`config.mk`:
```
export PLATFORM = ihp-sg13g2
export DESIGN_NAME = score_keeper
export DESIGN_NICKNAME = d
export VERILOG_FILES = /design/src/rtl/score_keeper.sv
export SDC_FILE = /design/constraint.sdc
export NUM_CORES = 1
export LEC_CHECK = 0
export ABC_AREA = 1
export BUFFER_PORTS_ARGS = -buffer_cell sg13g2_buf_2
export CORE_AREA = 18 18 105 108
export DETAILED_ROUTE_END_ITERATION = 16
export DIE_AREA = 0 0 123 126
export PLACE_DENSITY = 0.84
export SLEW_MARGIN = 20
export SYNTH_ARGS = -nofsm -noshare
export SYNTH_HDL_FRONTEND = slang
export SYNTH_SLANG_ARGS = --single-unit
```
`constraint.sdc`:
```
create_clock -name clk -period 5.2 [get_ports clk]
set_input_delay 0.26 -clock clk [delete_from_list [all_inputs] [get_ports clk]]
set_output_delay 0.26 -clock clk [all_outputs]
set_load 0.1 [all_outputs]
```
`src/rtl/score_keeper.sv`:
```
// Registered score/combo/multiplier tracker fed by the note judge.
// One judgement per cycle; all outputs update on the edge that accepts it.
module score_keeper #(
  parameter int unsigned SCORE_W     = 16,
  parameter int unsigned COMBO_W     = 8,
  parameter int unsigned PERFECT_PTS = 3,
  parameter int unsigned GOOD_PTS    = 1,
  parameter int unsigned MULT_STEP   = 10,
  parameter int unsigned MAX_MULT    = 4
) (
  input  logic               clk,
  input  logic               rst,
  input  logic               clr,
  input  logic               hold,
  input  logic               judge_valid,
  input  logic [1:0]         judge,
  output logic [SCORE_W-1:0] score,
  output logic [COMBO_W-1:0] combo,
  output logic [COMBO_W-1:0] max_combo,
  output logic [2:0]         mult,
  output logic               sat,
  output logic               upd_valid
);

  localparam int unsigned SUM_W  = SCORE_W + 4;
  localparam int unsigned STEP_W = (MULT_STEP > 1) ? $clog2(MULT_STEP) : 1;

  localparam logic [1:0] JUDGE_MISS    = 2'b00;
  localparam logic [1:0] JUDGE_PERFECT = 2'b10;
  localparam logic [1:0] JUDGE_RSVD    = 2'b11;

  typedef enum logic {RUN, HOLD} stateT;

  stateT              state, stateNext;
  logic [STEP_W-1:0]  stepCnt, stepCntNext;
  logic [SCORE_W-1:0] scoreNext;
  logic [COMBO_W-1:0] comboNext, maxComboNext;
  logic [2:0]         multNext;
  logic               satNext, updValidNext;

  logic [SUM_W-1:0]   basePts, points, sum;

  // Hit arithmetic is widened so the saturation compare cannot wrap.
  always_comb begin
    basePts = (judge == JUDGE_PERFECT) ? SUM_W'(PERFECT_PTS) : SUM_W'(GOOD_PTS);
    points  = basePts * SUM_W'(mult);
    sum     = SUM_W'(score) + points;
  end

  always_ff @(posedge clk or posedge rst) begin
    if (rst) begin
      state     <= RUN;
      score     <= '0;
      combo     <= '0;
      max_combo <= '0;
      mult      <= 3'd1;
      sat       <= 1'b0;
      upd_valid <= 1'b0;
      stepCnt   <= '0;
    end else begin
      state     <= stateNext;
      score     <= scoreNext;
      combo     <= comboNext;
      max_combo <= maxComboNext;
      mult      <= multNext;
      sat       <= satNext;
      upd_valid <= updValidNext;
      stepCnt   <= stepCntNext;
    end
  end

  // Next-state: clr beats hold beats judgement; HOLD drops every judgement.
  always_comb begin
    stateNext    = state;
    scoreNext    = score;
    comboNext    = combo;
    maxComboNext = max_combo;
    multNext     = mult;
    satNext      = sat;
    updValidNext = 1'b0;
    stepCntNext  = stepCnt;

    if (clr) begin
      stateNext    = RUN;
      scoreNext    = '0;
      comboNext    = '0;
      maxComboNext = '0;
      multNext     = 3'd1;
      satNext      = 1'b0;
      stepCntNext  = '0;
    end else if (hold) begin
      stateNext = HOLD;
    end else if (state == HOLD) begin
      stateNext = RUN;
    end else if (judge_valid && (judge != JUDGE_RSVD)) begin
      updValidNext = 1'b1;
      if (judge == JUDGE_MISS) begin
        comboNext   = '0;
        stepCntNext = '0;
        multNext    = 3'd1;
      end else begin
        if (|sum[SUM_W-1:SCORE_W]) begin
          scoreNext = '1;
          satNext   = 1'b1;
        end else begin
          scoreNext = sum[SCORE_W-1:0];
        end

        if (combo != '1) comboNext = combo + COMBO_W'(1);
        if (comboNext > max_combo) maxComboNext = comboNext;

        if (stepCnt == STEP_W'(MULT_STEP - 1)) begin
          stepCntNext = '0;
          if (mult < 3'(MAX_MULT)) multNext = mult + 3'd1;
        end else begin
          stepCntNext = stepCnt + STEP_W'(1);
        end
      end
    end
  end

endmodule
```
`ihp-sg13g2_excerpts/config.mk`:
```
# From ihp-sg13g2/config.mk (excerpt)
# The design's config.mk overrides what is set with ?=.
export DONT_USE_CELLS += \
sg13g2_lgcp_1 \
sg13g2_sighold \
sg13g2_slgcp_1 \
sg13g2_dfrbp_2
export MIN_ROUTING_LAYER    ?= Metal2
export MAX_ROUTING_LAYER    ?= Metal5
```
`ihp-sg13g2_excerpts/tech.lef`:
```
# From ihp-sg13g2/lef/sg13g2_tech.lef (excerpt)
LAYER Metal2
  TYPE ROUTING ;
  DIRECTION VERTICAL ;
  PITCH 0.48 ;
  WIDTH 0.20 ;
END Metal2
LAYER Metal3
  TYPE ROUTING ;
  DIRECTION HORIZONTAL ;
  PITCH 0.42 ;
  WIDTH 0.20 ;
END Metal3
LAYER Metal4
  TYPE ROUTING ;
  DIRECTION VERTICAL ;
  PITCH 0.48 ;
  WIDTH 0.20 ;
END Metal4
LAYER Metal5
  TYPE ROUTING ;
  DIRECTION HORIZONTAL ;
  PITCH 0.42 ;
  WIDTH 0.20 ;
END Metal5
# From ihp-sg13g2/lef/sg13g2_stdcell.lef (excerpt)
SITE CoreSite
  CLASS CORE ;
  SIZE 0.48 BY 3.78 ;
END CoreSite
```
`ihp-sg13g2_excerpts/setRC.tcl`:
```
# From ihp-sg13g2/setRC.tcl (excerpt)
# Resistance in kohm and capacitance in pF, per um of wire. Final timing uses extracted values instead.
set_layer_rc -layer Metal2 -resistance 2.53519E-03 -capacitance 1.69121E-04
set_layer_rc -layer Metal3 -resistance 1.54329E-03 -capacitance 1.82832E-04
set_layer_rc -layer Metal4 -resistance 6.31424E-04 -capacitance 1.66454E-04
set_layer_rc -layer Metal5 -resistance 6.84051E-04 -capacitance 8.57431E-05
set_wire_rc -signal -resistance 2.07259E-03 -capacitance 1.73072E-04
set_wire_rc -clock -resistance 2.48603E-03 -capacitance 1.44812E-04
```
`ihp-sg13g2_excerpts/cells.lib`:
```
/* Parts of the Liberty data used for synthesis and timing (excerpt, values as in the source).
   Cells: for some kinds of gate, the type with the most instances after synthesis of run 1. Some
   cells of the worst setup path after layout of run 1 are included. Some of that path's arcs have
   their delay table, in full. The other tables are samples, cut to their first index points. Other
   cells, attributes and tables are omitted. */
/* ihp-sg13g2/lib/sg13g2_stdcell_typ_1p20V_25C.lib */
library (sg13g2_stdcell_typ_1p20V_25C) {
  delay_model : table_lookup;
  capacitive_load_unit (1,pf);
  leakage_power_unit : "1pW";
  time_unit : "1ns";
  voltage_unit : "1V";
  input_threshold_pct_fall : 50;
  input_threshold_pct_rise : 50;
  nom_temperature : 25;
  nom_voltage : 1.2;
  output_threshold_pct_fall : 50;
  output_threshold_pct_rise : 50;
  slew_lower_threshold_pct_fall : 20;
  slew_lower_threshold_pct_rise : 20;
  slew_upper_threshold_pct_fall : 80;
  slew_upper_threshold_pct_rise : 80;
  operating_conditions (sg13g2_stdcell_typ_1p20V_25C) {
    process : 1;
    temperature : 25;
    voltage : 1.2;
  }
  lu_table_template (TIMING_DELAY_7x7ds1) {
    variable_1 : input_net_transition;
    variable_2 : total_output_net_capacitance;
  }
  power_lut_template (passive_POWER_7x1ds1) {
    variable_1 : input_transition_time;
  }
  cell (sg13g2_dfrbpq_1) {
    area : 48.9888;
    cell_leakage_power : 510.516;
    pin (Q) {
      direction : "output";
      function : "IQ";
      timing () {
        related_pin : "CLK";
        timing_sense : non_unate;
        timing_type : rising_edge;
        cell_rise (TIMING_DELAY_7x7ds1) {
          index_1 ("0.0186, 0.0966, 0.174, 0.3294, 0.6408, 1.263, 2.5074");
          index_2 ("0.001, 0.0234, 0.039, 0.0648, 0.108, 0.18, 0.3");
          values ( \
            "0.156312, 0.221556, 0.264872, 0.336742, 0.456284, 0.655461, 0.98727", \
            "0.193883, 0.259702, 0.303134, 0.374646, 0.494267, 0.693571, 1.02603", \
            "0.219552, 0.28525, 0.328671, 0.400172, 0.519756, 0.718981, 1.05283", \
            "0.258003, 0.323679, 0.367198, 0.438686, 0.558207, 0.75734, 1.0894", \
            "0.313349, 0.378983, 0.422406, 0.494019, 0.613563, 0.812697, 1.14462", \
            "0.389671, 0.455303, 0.498808, 0.570266, 0.689911, 0.889149, 1.22102", \
            "0.492522, 0.55849, 0.601935, 0.673454, 0.793027, 0.992345, 1.32417" \
          );
        }
      }
    }
    pin (CLK) {
      direction : "input";
      capacitance : 0.00276968;
      internal_power () {
        rise_power (passive_POWER_7x1ds1) {
          index_1 ("0.0186, 0.0966, 0.174");
          values ( \
            "0.0110468, 0.0106605, 0.0106869" \
          );
        }
      }
    }
    pin (D) {
      direction : "input";
      capacitance : 0.00141962;
    }
    pin (RESET_B) {
      direction : "input";
      capacitance : 0.00508666;
    }
    ff (IQ,IQN) {
      clear : "RESET_B'";
      clocked_on : "CLK";
      next_state : "D";
    }
  }
  cell (sg13g2_inv_1) {
    area : 5.4432;
    cell_leakage_power : 63.0032;
    pin (Y) {
      direction : "output";
      function : "!(A)";
    }
    pin (A) {
      direction : "input";
      capacitance : 0.00286745;
    }
  }
  cell (sg13g2_nand2_1) {
    area : 7.2576;
    cell_leakage_power : 81.2456;
    pin (Y) {
      direction : "output";
      function : "!(A*B)";
    }
    pin (A) {
      direction : "input";
      capacitance : 0.00288593;
    }
    pin (B) {
      direction : "input";
      capacitance : 0.00297812;
    }
  }
  cell (sg13g2_nor3_2) {
    area : 16.3296;
    pin (Y) {
      direction : "output";
      function : "!(A+B+C)";
      timing () {
        related_pin : "C";
        timing_sense : negative_unate;
        timing_type : combinational;
        cell_rise (TIMING_DELAY_7x7ds1) {
          index_1 ("0.0186, 0.0966, 0.174, 0.3294, 0.6408, 1.263, 2.5074");
          index_2 ("0.001, 0.0468, 0.078, 0.1296, 0.216, 0.36, 0.6");
          values ( \
            "0.0462979, 0.253526, 0.390759, 0.617562, 0.997037, 1.62928, 2.68308", \
            "0.0695274, 0.282839, 0.420789, 0.648393, 1.02916, 1.66096, 2.71514", \
            "0.0837911, 0.313448, 0.451341, 0.678827, 1.05892, 1.69223, 2.74592", \
            "0.103388, 0.372808, 0.514885, 0.74282, 1.1224, 1.75539, 2.80949", \
            "0.131708, 0.469908, 0.631673, 0.872589, 1.25616, 1.88833, 2.94145", \
            "0.171893, 0.606864, 0.806901, 1.08925, 1.50625, 2.1514, 3.20189", \
            "0.229713, 0.794729, 1.05377, 1.40776, 1.91268, 2.63493, 3.73142" \
          );
        }
      }
    }
    pin (A) {
      direction : "input";
      capacitance : 0.00575969;
    }
    pin (B) {
      direction : "input";
      capacitance : 0.0057518;
    }
    pin (C) {
      direction : "input";
      capacitance : 0.00557185;
    }
  }
}
```
* Cells and area after synthesis of run 1, for the excerpt's cell types
** Instances and area
- nand2_1 :: count 64, total area 464.5 um^2
- inv_1 :: count 46, total area 250.4 um^2
- dfrbpq_1 :: count 42, total area 2057.5 um^2
- nor3_2 :: count 1, total area 16.3 um^2
- other types (22) :: count 167, total area 1619.7 um^2
- all cells :: count 320, total area 4408.5 um^2

* Cell delays on the worst setup path of the routed design of run 1
Loads are pin plus wire capacitance. Wire resistance can move a delay away from a plain table lookup.
** Start of the path
- Path type :: register to register
- Launch clock arrival :: 0.2203 ns
** Arc by arc
- dfrbpq_1 :: timing arc CLK->Q, edges rise->rise, wire delay to the input 0.0000 ns, input transition 0.0408 ns, load 0.0274 pF, arc delay 0.2432 ns, output arrival 0.4635 ns
- nand3_1 :: timing arc C->Y, edges rise->fall, wire delay to the input 0.0007 ns, input transition 0.1170 ns, load 0.0102 pF, arc delay 0.1466 ns, output arrival 0.6107 ns
- nand2_1 :: timing arc A->Y, edges fall->rise, wire delay to the input 0.0000 ns, input transition 0.1091 ns, load 0.0045 pF, arc delay 0.0592 ns, output arrival 0.6700 ns
- nand3_1 :: timing arc B->Y, edges rise->fall, wire delay to the input 0.0000 ns, input transition 0.0451 ns, load 0.0113 pF, arc delay 0.1256 ns, output arrival 0.7956 ns
- and2_1 :: timing arc A->X, edges fall->fall, wire delay to the input 0.0001 ns, input transition 0.1151 ns, load 0.0106 pF, arc delay 0.1197 ns, output arrival 0.9154 ns
- xnor2_1 :: timing arc B->Y, edges fall->rise, wire delay to the input 0.0001 ns, input transition 0.0440 ns, load 0.0123 pF, arc delay 0.1247 ns, output arrival 1.0401 ns
- nand2_1 :: timing arc B->Y, edges rise->fall, wire delay to the input 0.0001 ns, input transition 0.1315 ns, load 0.0078 pF, arc delay 0.1003 ns, output arrival 1.1406 ns
- nand2_2 :: timing arc A->Y, edges fall->rise, wire delay to the input 0.0001 ns, input transition 0.0728 ns, load 0.0148 pF, arc delay 0.0582 ns, output arrival 1.1988 ns
- nand2_2 :: timing arc A->Y, edges rise->fall, wire delay to the input 0.0001 ns, input transition 0.0477 ns, load 0.0070 pF, arc delay 0.0497 ns, output arrival 1.2487 ns
- nand2_2 :: timing arc A->Y, edges fall->rise, wire delay to the input 0.0000 ns, input transition 0.0447 ns, load 0.0140 pF, arc delay 0.0477 ns, output arrival 1.2964 ns
- nand4_1 :: timing arc A->Y, edges rise->fall, wire delay to the input 0.0001 ns, input transition 0.0468 ns, load 0.0187 pF, arc delay 0.2098 ns, output arrival 1.5064 ns
- nor3_2 :: timing arc C->Y, edges fall->rise, wire delay to the input 0.0003 ns, input transition 0.2334 ns, load 0.0166 pF, arc delay 0.1746 ns, output arrival 1.6812 ns
- nand3_1 :: timing arc A->Y, edges rise->fall, wire delay to the input 0.0002 ns, input transition 0.1597 ns, load 0.0166 pF, arc delay 0.1958 ns, output arrival 1.8772 ns
- inv_2 :: timing arc A->Y, edges fall->rise, wire delay to the input 0.0001 ns, input transition 0.1725 ns, load 0.0103 pF, arc delay 0.0651 ns, output arrival 1.9424 ns
- nand2_2 :: timing arc A->Y, edges rise->fall, wire delay to the input 0.0001 ns, input transition 0.0518 ns, load 0.0203 pF, arc delay 0.0826 ns, output arrival 2.0251 ns
- buf_1 :: timing arc A->X, edges fall->fall, wire delay to the input 0.0003 ns, input transition 0.0792 ns, load 0.0581 pF, arc delay 0.2115 ns, output arrival 2.2369 ns
- nand2_2 :: timing arc A->Y, edges fall->rise, wire delay to the input 0.0003 ns, input transition 0.1837 ns, load 0.0042 pF, arc delay 0.0568 ns, output arrival 2.2940 ns
** At the end point
- Arrival :: 2.2940 ns
- Data required time :: 5.3050 ns
- Setup slack :: 3.0110 ns

==> impl_metrics.toml, run 1 <==
[run_status]
run_status = "complete, no violations"

[timing]
timing.hold.ws_ns = 0.197
setup_viol = 0
skew_ns = 0.00763
fmax_ghz = 0.457
drv_fanout = 0
maxSlewViolCount = 0
rsz0062_at_grt = "no"
tightest_slew_ns = 0.309
finalSetupTns_ns = 0
final-hold-violation-count = 0
slew_headroom_pct = 87.7
fin_crit_ns = 2.19
final.period_utilization_pct = 42.1

[routing]
ant_nets = 0
drt-total-wl_mm = 8.04
drt-initial-drc-count = 96
firstDrtPassIters = 4
wl_per_cell_um = 20.9
vias_per_cell = 5.64
drc_errors = 0
num_vias = 2165

[layout]
final_layout_size_suffix_gt1_share_pct = 19.8
area_growth_syn_to_layout_pct = 13.0
final_cell_mix = "nand2_1, inv_1, buf_2"
nNetsFinal = 387
diodes = 0
final_common_cell = "nand2_1"

[logic_synthesis]
synth_area_leader_cell = "dfrbpq_1"
syn_nets = 327
yosysUniqueCellTypes = 26
synth_area_mm2 = 0.00441
yosysWarnings = 1
synth_area_leaders = "dfrbpq_1, nand2_1, inv_1"
synth.avg_cell_area_um2 = 13.8
synth_top_area_share_pct = 46.7
synth-seq-cells = 42
syn_inst = 320
ys_seq_area_share_pct = 46.7

[placed_design]
portBuffers = 43
dp_hpwl_mm = 6.18
finalWeightedCongestion = 0.497

[power]
irDropWorstVdd_uv = 910
p_seq_share_pct = 67.1
intPower_uw = 548
leakagePower_uw = 0.184
switching_share_pct = 21.1
p_sw_uw = 147
power_density_mw_per_mm2 = 139
pwr-share-clk_pct = 20.6
p_comb_share_pct = 12.4

[worst_setup_path]
cp.required_ns = 5.31
path_class = "flop to flop"
worstPathCellList = "nand3_1, nand2_1, nand3_1, and2_1, xnor2_1, nand2_1, nand2_2, nand2_2, nand2_2, nand4_1, nor3_2, nand3_1, inv_2, nand2_2, buf_1, nand2_2"
slowest_stage = "dfrbpq_1"
crit_buf_inv = 2
critPathCaptureType = "flop"
path_max_fanout = 8
crit_family = "simple AND/OR/NAND/NOR gates"
start_kind = "flop"
arrival_ns = 2.29
slowest_delay_ns = 0.24
crit_top_cell = "nand2_2"

[grt]
antenna_found_initial = 0
grt_pass1_wl_mm = 13.1
grt_max_degree = 9
gr-total-overflow = 0
grt.total_usage_pct = 7.39
grt_pass1_vias = 2137

[floorplan]
die_area_mm2 = 0.0155
start_util_pct = 58.7
fp.dieW_um = 123
taps = 0
die_y_um = 126
io_pins = 44
num_rows = 23
core-area_mm2 = 0.00751

[clocking]
cts_tree = "built"
cts-hold-fix-buffers = 0
ctsHtreeMaxLevel = 3
clk_latency_ns = 0.23
cts_setup_buffers = 0
cts_root_buf = "buf_4"
cts-buffers-inserted = 9
cts.clk_slew.worst_paths_ns = 0.04
cts_max_path_buffers = 2
clkSinkCount = 42
cts.repair.resized = 0

[job]
max_cap_viol_count = 0

[min_path]
hp-class = "input pin to flop"
synth_stat cells (all sizes together):
library cell,count
a21oi,10
buf,5
and3,1
nor4,1
dfrbpq,42
nand2,82
nand2b,12
a22oi,14
nor2b,7
xor2,5
nor2,34
xnor2,9
a21o,1
inv,50
nand3,12
and2,3
nand4,3
o21ai,22
nor3,7
power by group through the flow:
stage	Sequential (uW)	Combinational [uW]	Clock, uW
finish	466	85.8	143
global placement	471	83.1	0
detailed placement	472	85.1	0
floorplan	488	47.5	0
global route	467	93.9	159
CTS	466	86.1	145
worst paths after layout:
path,slack (ns),startpoint,cells after the start,endpoint
max,3.01,mult[1],16,score[7]
min,0.20,hold,3,state
max reg2reg,3.01,mult[1],16,score[7]
min reg2reg,0.31,max_combo[5],2,max_combo[5]
max in group asynchronous,4.28,rst,4,mult[1]
min in group asynchronous,0.36,rst,2,combo[1]
area by class of cell:
cell class	count	area, um2
timing repair buffer	54	470
clock buffer	9	131
multi-input combinational	223	2000
fill	388	2530
clock inverter	6	32.7
inverter	50	287
sequential	42	2060
registers in the layout, summed over array words and instances, names as in the netlist:
register / count
combo: 8
score: 16
max_combo: 8
upd_valid: 1
state: 1
sat: 1
mult: 3
stepCnt: 4
metal layers:
metal | vias up | part of all wire [%] | wire [um] | GRT usage (%)
Metal5 | - | 0 | 0 | 0
Metal4 | 0 | 3.3 | 269 | 0.308
Metal3 | 48 | 40 | 3240 | 10.2
Metal2 | 952 | 56 | 4530 | 20.6
Metal1 | 1165 | - | - | -
worst min-delay path, stage by stage:
cell,delay (ns)
buf_2,0.06
inv_1,0.04
nor2_1,0.03
stage by stage:
stage          total power [uW]  util [%]  cells  cell area [um2]  setup slack, ns
2_1_floorplan               536         -    320             4410             3.01
4_1_cts                     697      66.3    384             4980             3.02
6_report                    694      66.3    384             4980             3.01
3_3_place_gp                554      64.2    369             4820             3.01
3_5_place_dp                557      64.2    369             4820             2.90
5_1_grt                     719      66.3    384             4980             2.76
cells by family after synthesis:
| family | share of synthesized area (%) |
|---|---|
| AO/OA/AOI/OAI | 10.3 |
| XOR/XNOR | 4.61 |
| flip-flops | 46.7 |
| buffers and inverters | 7.86 |
| AND/OR/NAND/NOR | 30.5 |
Power figures use the tool's default switching activity.
==> inputs of run 2 (changes only) <==
- CORE_AREA: 18 18 105 108 -> 18 18 107 110
- DIE_AREA: 0 0 123 126 -> 0 0 125 128
- PLACE_DENSITY: 0.84 -> 0.81
- clock period: 5.2 -> 2.2 ns (I/O delays scaled with it)
==> run 2 against run 1 <==
Final cell count grew 2.9%. Flip-flop and latch count did not move. Routed wire length up 1.8%. Combinational power increased by 130%. Clock power grew 130%. Non-clock buffer count grew 11. Critical endpoint is now score[6]. Largest cell class unchanged. Highest routed layer unchanged.
==> impl_metrics.toml, run 2 (synthesized netlist as in run 1, its figures left out) <==
[floorplan]
taps = 0
die_area_mm2 = 0.0160
io_pins = 44
num_rows = 24
die_y_um = 128
start_util_pct = 55.0
core-area_mm2 = 0.00801
fp.dieW_um = 125

[clocking]
cts_max_path_buffers = 2
ctsHtreeMaxLevel = 3
clkSinkCount = 42
cts.clk_slew.worst_paths_ns = 0.05
cts_root_buf = "buf_4"
cts-buffers-inserted = 9
clk_latency_ns = 0.23
cts_tree = "built"

[layout]
stdcell_area_mm2 = 0.00508
ff_latch_area_mm2 = 0.00206
largest_register_ffs = 16
nFillCells = 432
final_layout_size_suffix_gt1_share_pct = 20.3
nNetsFinal = 398
top_regs = "score (16), combo (8), max_combo (8)"
area_growth_syn_to_layout_pct = 15.1
final_cell_mix = "nand2_1, inv_1, buf_2"
regMostFlops = "score"
multi_input_comb_area_mm2 = 0.00201
final_common_cell = "nand2_1"
diodes = 0

[placed_design]
portBuffers = 43
pre_cts_ws_ns = 0.0630
finalWeightedCongestion = 0.479
dp_hpwl_mm = 6.24
dpl_cell_area_mm2 = 0.00484

[worst_setup_path]
slowest_stage = "dfrbpq_2"
path_class = "flop to flop"
worstPathCellList = "nand3_1, inv_1, nand2_2, nand3_1, and2_1, xnor2_1, nand2_1, nand2_2, nand2_2, nand2_2, nand4_1, nor3_2, nand3_1, inv_2, nand2_2, buf_4, nand2_2"
crit_family = "simple AND/OR/NAND/NOR gates"
cp.required_ns = 2.31
crit_top_cell = "nand2_2"
start_kind = "flop"
slowest_delay_ns = 0.22
arrival_ns = 2.14
crit_buf_inv = 3
critPathCaptureType = "flop"
path_max_fanout = 8

[timing]
tightest_slew_ns = 0.305
final.period_utilization_pct = 92.2
drv_fanout = 0
setup_viol = 0
fin_ws_ns = 0.172
final-hold-violation-count = 0
maxSlewViolCount = 0
fmax_ghz = 0.493
fin_crit_ns = 2.03
slew_headroom_pct = 87.8
skew_ns = 0.00839
finalSetupTns_ns = 0

[run_status]
run_status = "complete, no violations"

[grt]
grt_max_degree = 9
grt_pass1_vias = 2176
grt.total_usage_pct = 7.21
antenna_found_initial = 0
gr-total-overflow = 0
grt_pass1_wl_mm = 12.9

[routing]
num_vias = 2232
ant_nets = 0
drc_errors = 0
drt-total-wl_mm = 8.18
wl_per_cell_um = 20.7
drt-initial-drc-count = 131
vias_per_cell = 5.65
firstDrtPassIters = 4

[job]
max_cap_viol_count = 0

[min_path]
hp-class = "input pin to flop"

[power]
irDropWorstVdd_uv = 3530
power_density_mw_per_mm2 = 322
leakagePower_uw = 0.208
run 2: cell types whose count changed in the layout (fill, tap and decap cells not counted), sizes merged:
cell  before  now
buf       63   74
run 2: tightest hold or removal path: stages:
cell and delay, ns:
buf_2 0.06, inv_1 0.04, nor2_1 0.03
run 2: repair_timing:
item | 4_1_cts | 5_1_grt
hold buffers | 0 | 0
setup buffers | 0 | 9
resized for setup | 0 | 4
endpoints found under the setup margin | 0 | 24
run 2: path summary, 6_finish.rpt:
| check | start | end | slack [ns] | depth (start not counted) |
|---|---|---|---|---|
| setup reg to reg | mult[1] | score[6] | 0.17 | 17 |
| hold / removal | hold | state | 0.04 | 3 |
| setup / recovery | mult[1] | score[6] | 0.17 | 17 |
| min in group asynchronous | rst | score[13] | 0.20 | 2 |
| hold reg to reg | stepCnt[0] | stepCnt[0] | 0.30 | 2 |
| max in group asynchronous | rst | mult[2] | 1.44 | 4 |
run 2: report_power, final:
group	internal, uW	switching, uW	total, uW
registers	1080	19.4	1100
clock network	158	177	335
logic	57.3	143	200
run 2: through the flow:
step / hold WS [ns] / util [%] / cells / power, uW
2_1_floorplan: 0.200 / - / 320 / 1270
3_3_place_gp: 0.268 / 60.3 / 371 / 1310
3_5_place_dp: 0.269 / 60.3 / 371 / 1310
4_1_cts: 0.0210 / 62.4 / 386 / 1640
5_1_grt: 0.0215 / 63.4 / 395 / 1690
6_report: 0.0356 / 63.4 / 395 / 1640
run 2: metal layers:
metal | vias up | GRT usage (%) | wire, um
Metal3 | 48 | 10.9 | 3450
Metal1 | 1192 | - | -
Metal4 | 0 | 0 | 170
Metal2 | 992 | 19.1 | 4560
Metal5 | - | 0 | 0
run 2: layout make-up:
class | count | area share (%)
Multi-Input combinational cell | 223 | 39.6
Clock inverter | 6 | 0.643
Sequential cell | 42 | 40.6
Clock buffer | 9 | 2.57
Timing Repair Buffer | 65 | 11.0
Inverter | 50 | 5.65
==> inputs of run 3 (changes only) <==
- CORE_AREA: 18 18 107 110 -> 18 18 100 119
- DIE_AREA: 0 0 125 128 -> 0 0 118 137
- PLACE_DENSITY: 0.81 -> 0.8
==> run 3 against run 2 <==
Design area down 0.29%. First-iteration DRC count is 59% higher. Clock-buffer cell count stayed put. Global-route usage shrank 0.25 points. Die area is 1.0% higher. Sequential power is essentially flat. Setup slack lost 0.00082 ns. Flip-flop and latch count stayed put. Register-to-register slack about the same. Hold slack worse by 0.0044 ns. Largest cell class unchanged.
==> impl_metrics.toml, run 3 (synthesized netlist as in run 1, its figures left out) <==
[run_status]
run_status = "complete, no violations"

[placed_design]
dp_hpwl_mm = 6.18
portBuffers = 43
dpl.cell_count = 370
finalWeightedCongestion = 0.462

[floorplan]
die_y_um = 137
taps = 0
core-area_mm2 = 0.00802
fp.dieW_um = 118
start_util_pct = 55.0
die_area_mm2 = 0.0162
io_pins = 44
num_rows = 26

[worst_setup_path]
critPathCaptureType = "flop"
crit_top_cell = "nand2_2"
cp.required_ns = 2.32
crit_family = "simple AND/OR/NAND/NOR gates"
arrival_ns = 2.15
worstPathCellList = "nand3_1, inv_1, nand2_2, nand3_1, and2_1, xnor2_1, nand2_1, nand2_2, nand2_2, nand2_2, nand4_1, nor3_2, nand4_1, buf_1, o21ai_1, nand2_1"
slowest_delay_ns = 0.22
path_class = "flop to flop"
start_kind = "flop"
crit_buf_inv = 2
path_max_fanout = 5
slowest_stage = "dfrbpq_2"

[timing]
final.period_utilization_pct = 92.2
finalSetupTns_ns = 0
fmax_ghz = 0.493
slew_headroom_pct = 87.4
drv_fanout = 0
skew_ns = 0.00458
tightest_slew_ns = 0.317
final-hold-violation-count = 0
fin_crit_ns = 2.03
setup_viol = 0
rsz0062_at_grt = "no"
maxSlewViolCount = 0

[clocking]
cts-buffers-inserted = 9
cts_root_buf = "buf_4"
cts_max_path_buffers = 2
ctsHtreeMaxLevel = 3
cts_tree = "built"
clk_latency_ns = 0.23
clkSinkCount = 42
cts.clk_slew.worst_paths_ns = 0.05
cts-hold-fix-buffers = 0

[routing]
firstDrtPassIters = 4
drt-initial-drc-count = 208
wl_per_cell_um = 20.3
ant_nets = 0
vias_per_cell = 5.63
drc_errors = 0
num_vias = 2207
drt-total-wl_mm = 7.95

[power]
pwr-share-clk_pct = 20.7
power_density_mw_per_mm2 = 324
p_comb_share_pct = 12.0
irDropWorstVdd_uv = 2270
p_seq_share_pct = 67.2
switching_share_pct = 20.9
leakagePower_uw = 0.205
p_sw_uw = 342
intPower_uw = 1300
power_uw = 1640

[layout]
largest_register_ffs = 16
nNetsFinal = 395
area_growth_syn_to_layout_pct = 14.8
final_layout_size_suffix_gt1_share_pct = 20.9
final_common_cell = "nand2_1"
diodes = 0
nFillCells = 454
final_cell_mix = "nand2_1, inv_1, buf_2"
regMostFlops = "score"
fin_cells = 392
top_regs = "score (16), combo (8), max_combo (8)"

[grt]
grt_pass1_wl_mm = 12.9
grt_pass1_vias = 2176
gr-total-overflow = 0
grt.total_usage_pct = 6.95
grt_max_degree = 9
antenna_found_initial = 0

[job]
max_cap_viol_count = 0

[min_path]
hp-class = "input pin to flop"
## run 3: cell count changes in the layout (fill, tap and decap cells not counted), sizes merged
cell | before | now
buf | 74 | 71
## run 3: per-layer routing
| layer | wire length (um) | part of all wire, % | track usage [%] | up-vias |
|---|---|---|---|---|
| Metal5 | 0 | 0 | 0 | - |
| Metal4 | 262 | 3.3 | 0 | 0 |
| Metal3 | 3310 | 42 | 9.86 | 52 |
| Metal2 | 4380 | 55 | 19.0 | 968 |
| Metal1 | - | - | - | 1187 |
## run 3: tightest hold or removal path: stages
cell and delay (ns):
buf_2 0.06, inv_1 0.04, nor2_1 0.03
## run 3: timing repair
action | in CTS | in global routing
resized for setup | 0 | 6
hold endpoints to repair | 0 | 0
setup buffers | 1 | 6
pin swaps | 1 | 3
endpoints found under the setup margin | 1 | 20
## run 3: final cells by class
cell class	instances	area [um2]	area share (%)
sequential	42	2060	40.7
multi-input combinational	223	2020	39.8
timing repair buffer	62	537	10.6
inverter	50	287	5.66
clock buffer	9	131	2.58
clock inverter	6	32.7	0.645
## run 3: worst paths after layout
path	start	to	slack, ns	cells past startpoint
max	mult[1]	score[12]	0.17	16
min	hold	state	0.03	3
max reg2reg	mult[1]	score[12]	0.17	16
min reg2reg	stepCnt[0]	stepCnt[0]	0.30	2
max in group asynchronous	rst	score[1]	1.53	4
min in group asynchronous	rst	max_combo[2]	0.13	2
## run 3: power by group through the flow
stage	sequential [uW]	clock (uW)	combinational, uW
after floorplan	1150	0	112
after global placement	1110	0	195
after detailed placement	1110	0	198
after CTS	1100	352	199
after global routing	1100	386	215
final	1100	340	197
## run 3: through the flow
step	hold WS (ns)	util, %	setup slack (ns)	cell area (um2)
6_report	0.0312	63.1	0.171	5060
5_1_grt	0.0127	63.1	0.000311	5060
4_1_cts	0.0257	62.3	0.0700	5000
3_5_place_dp	0.273	60.2	0.0288	4830
3_3_place_gp	0.265	60.2	0.0757	4830
2_1_floorplan	0.200	-	0.00610	4410
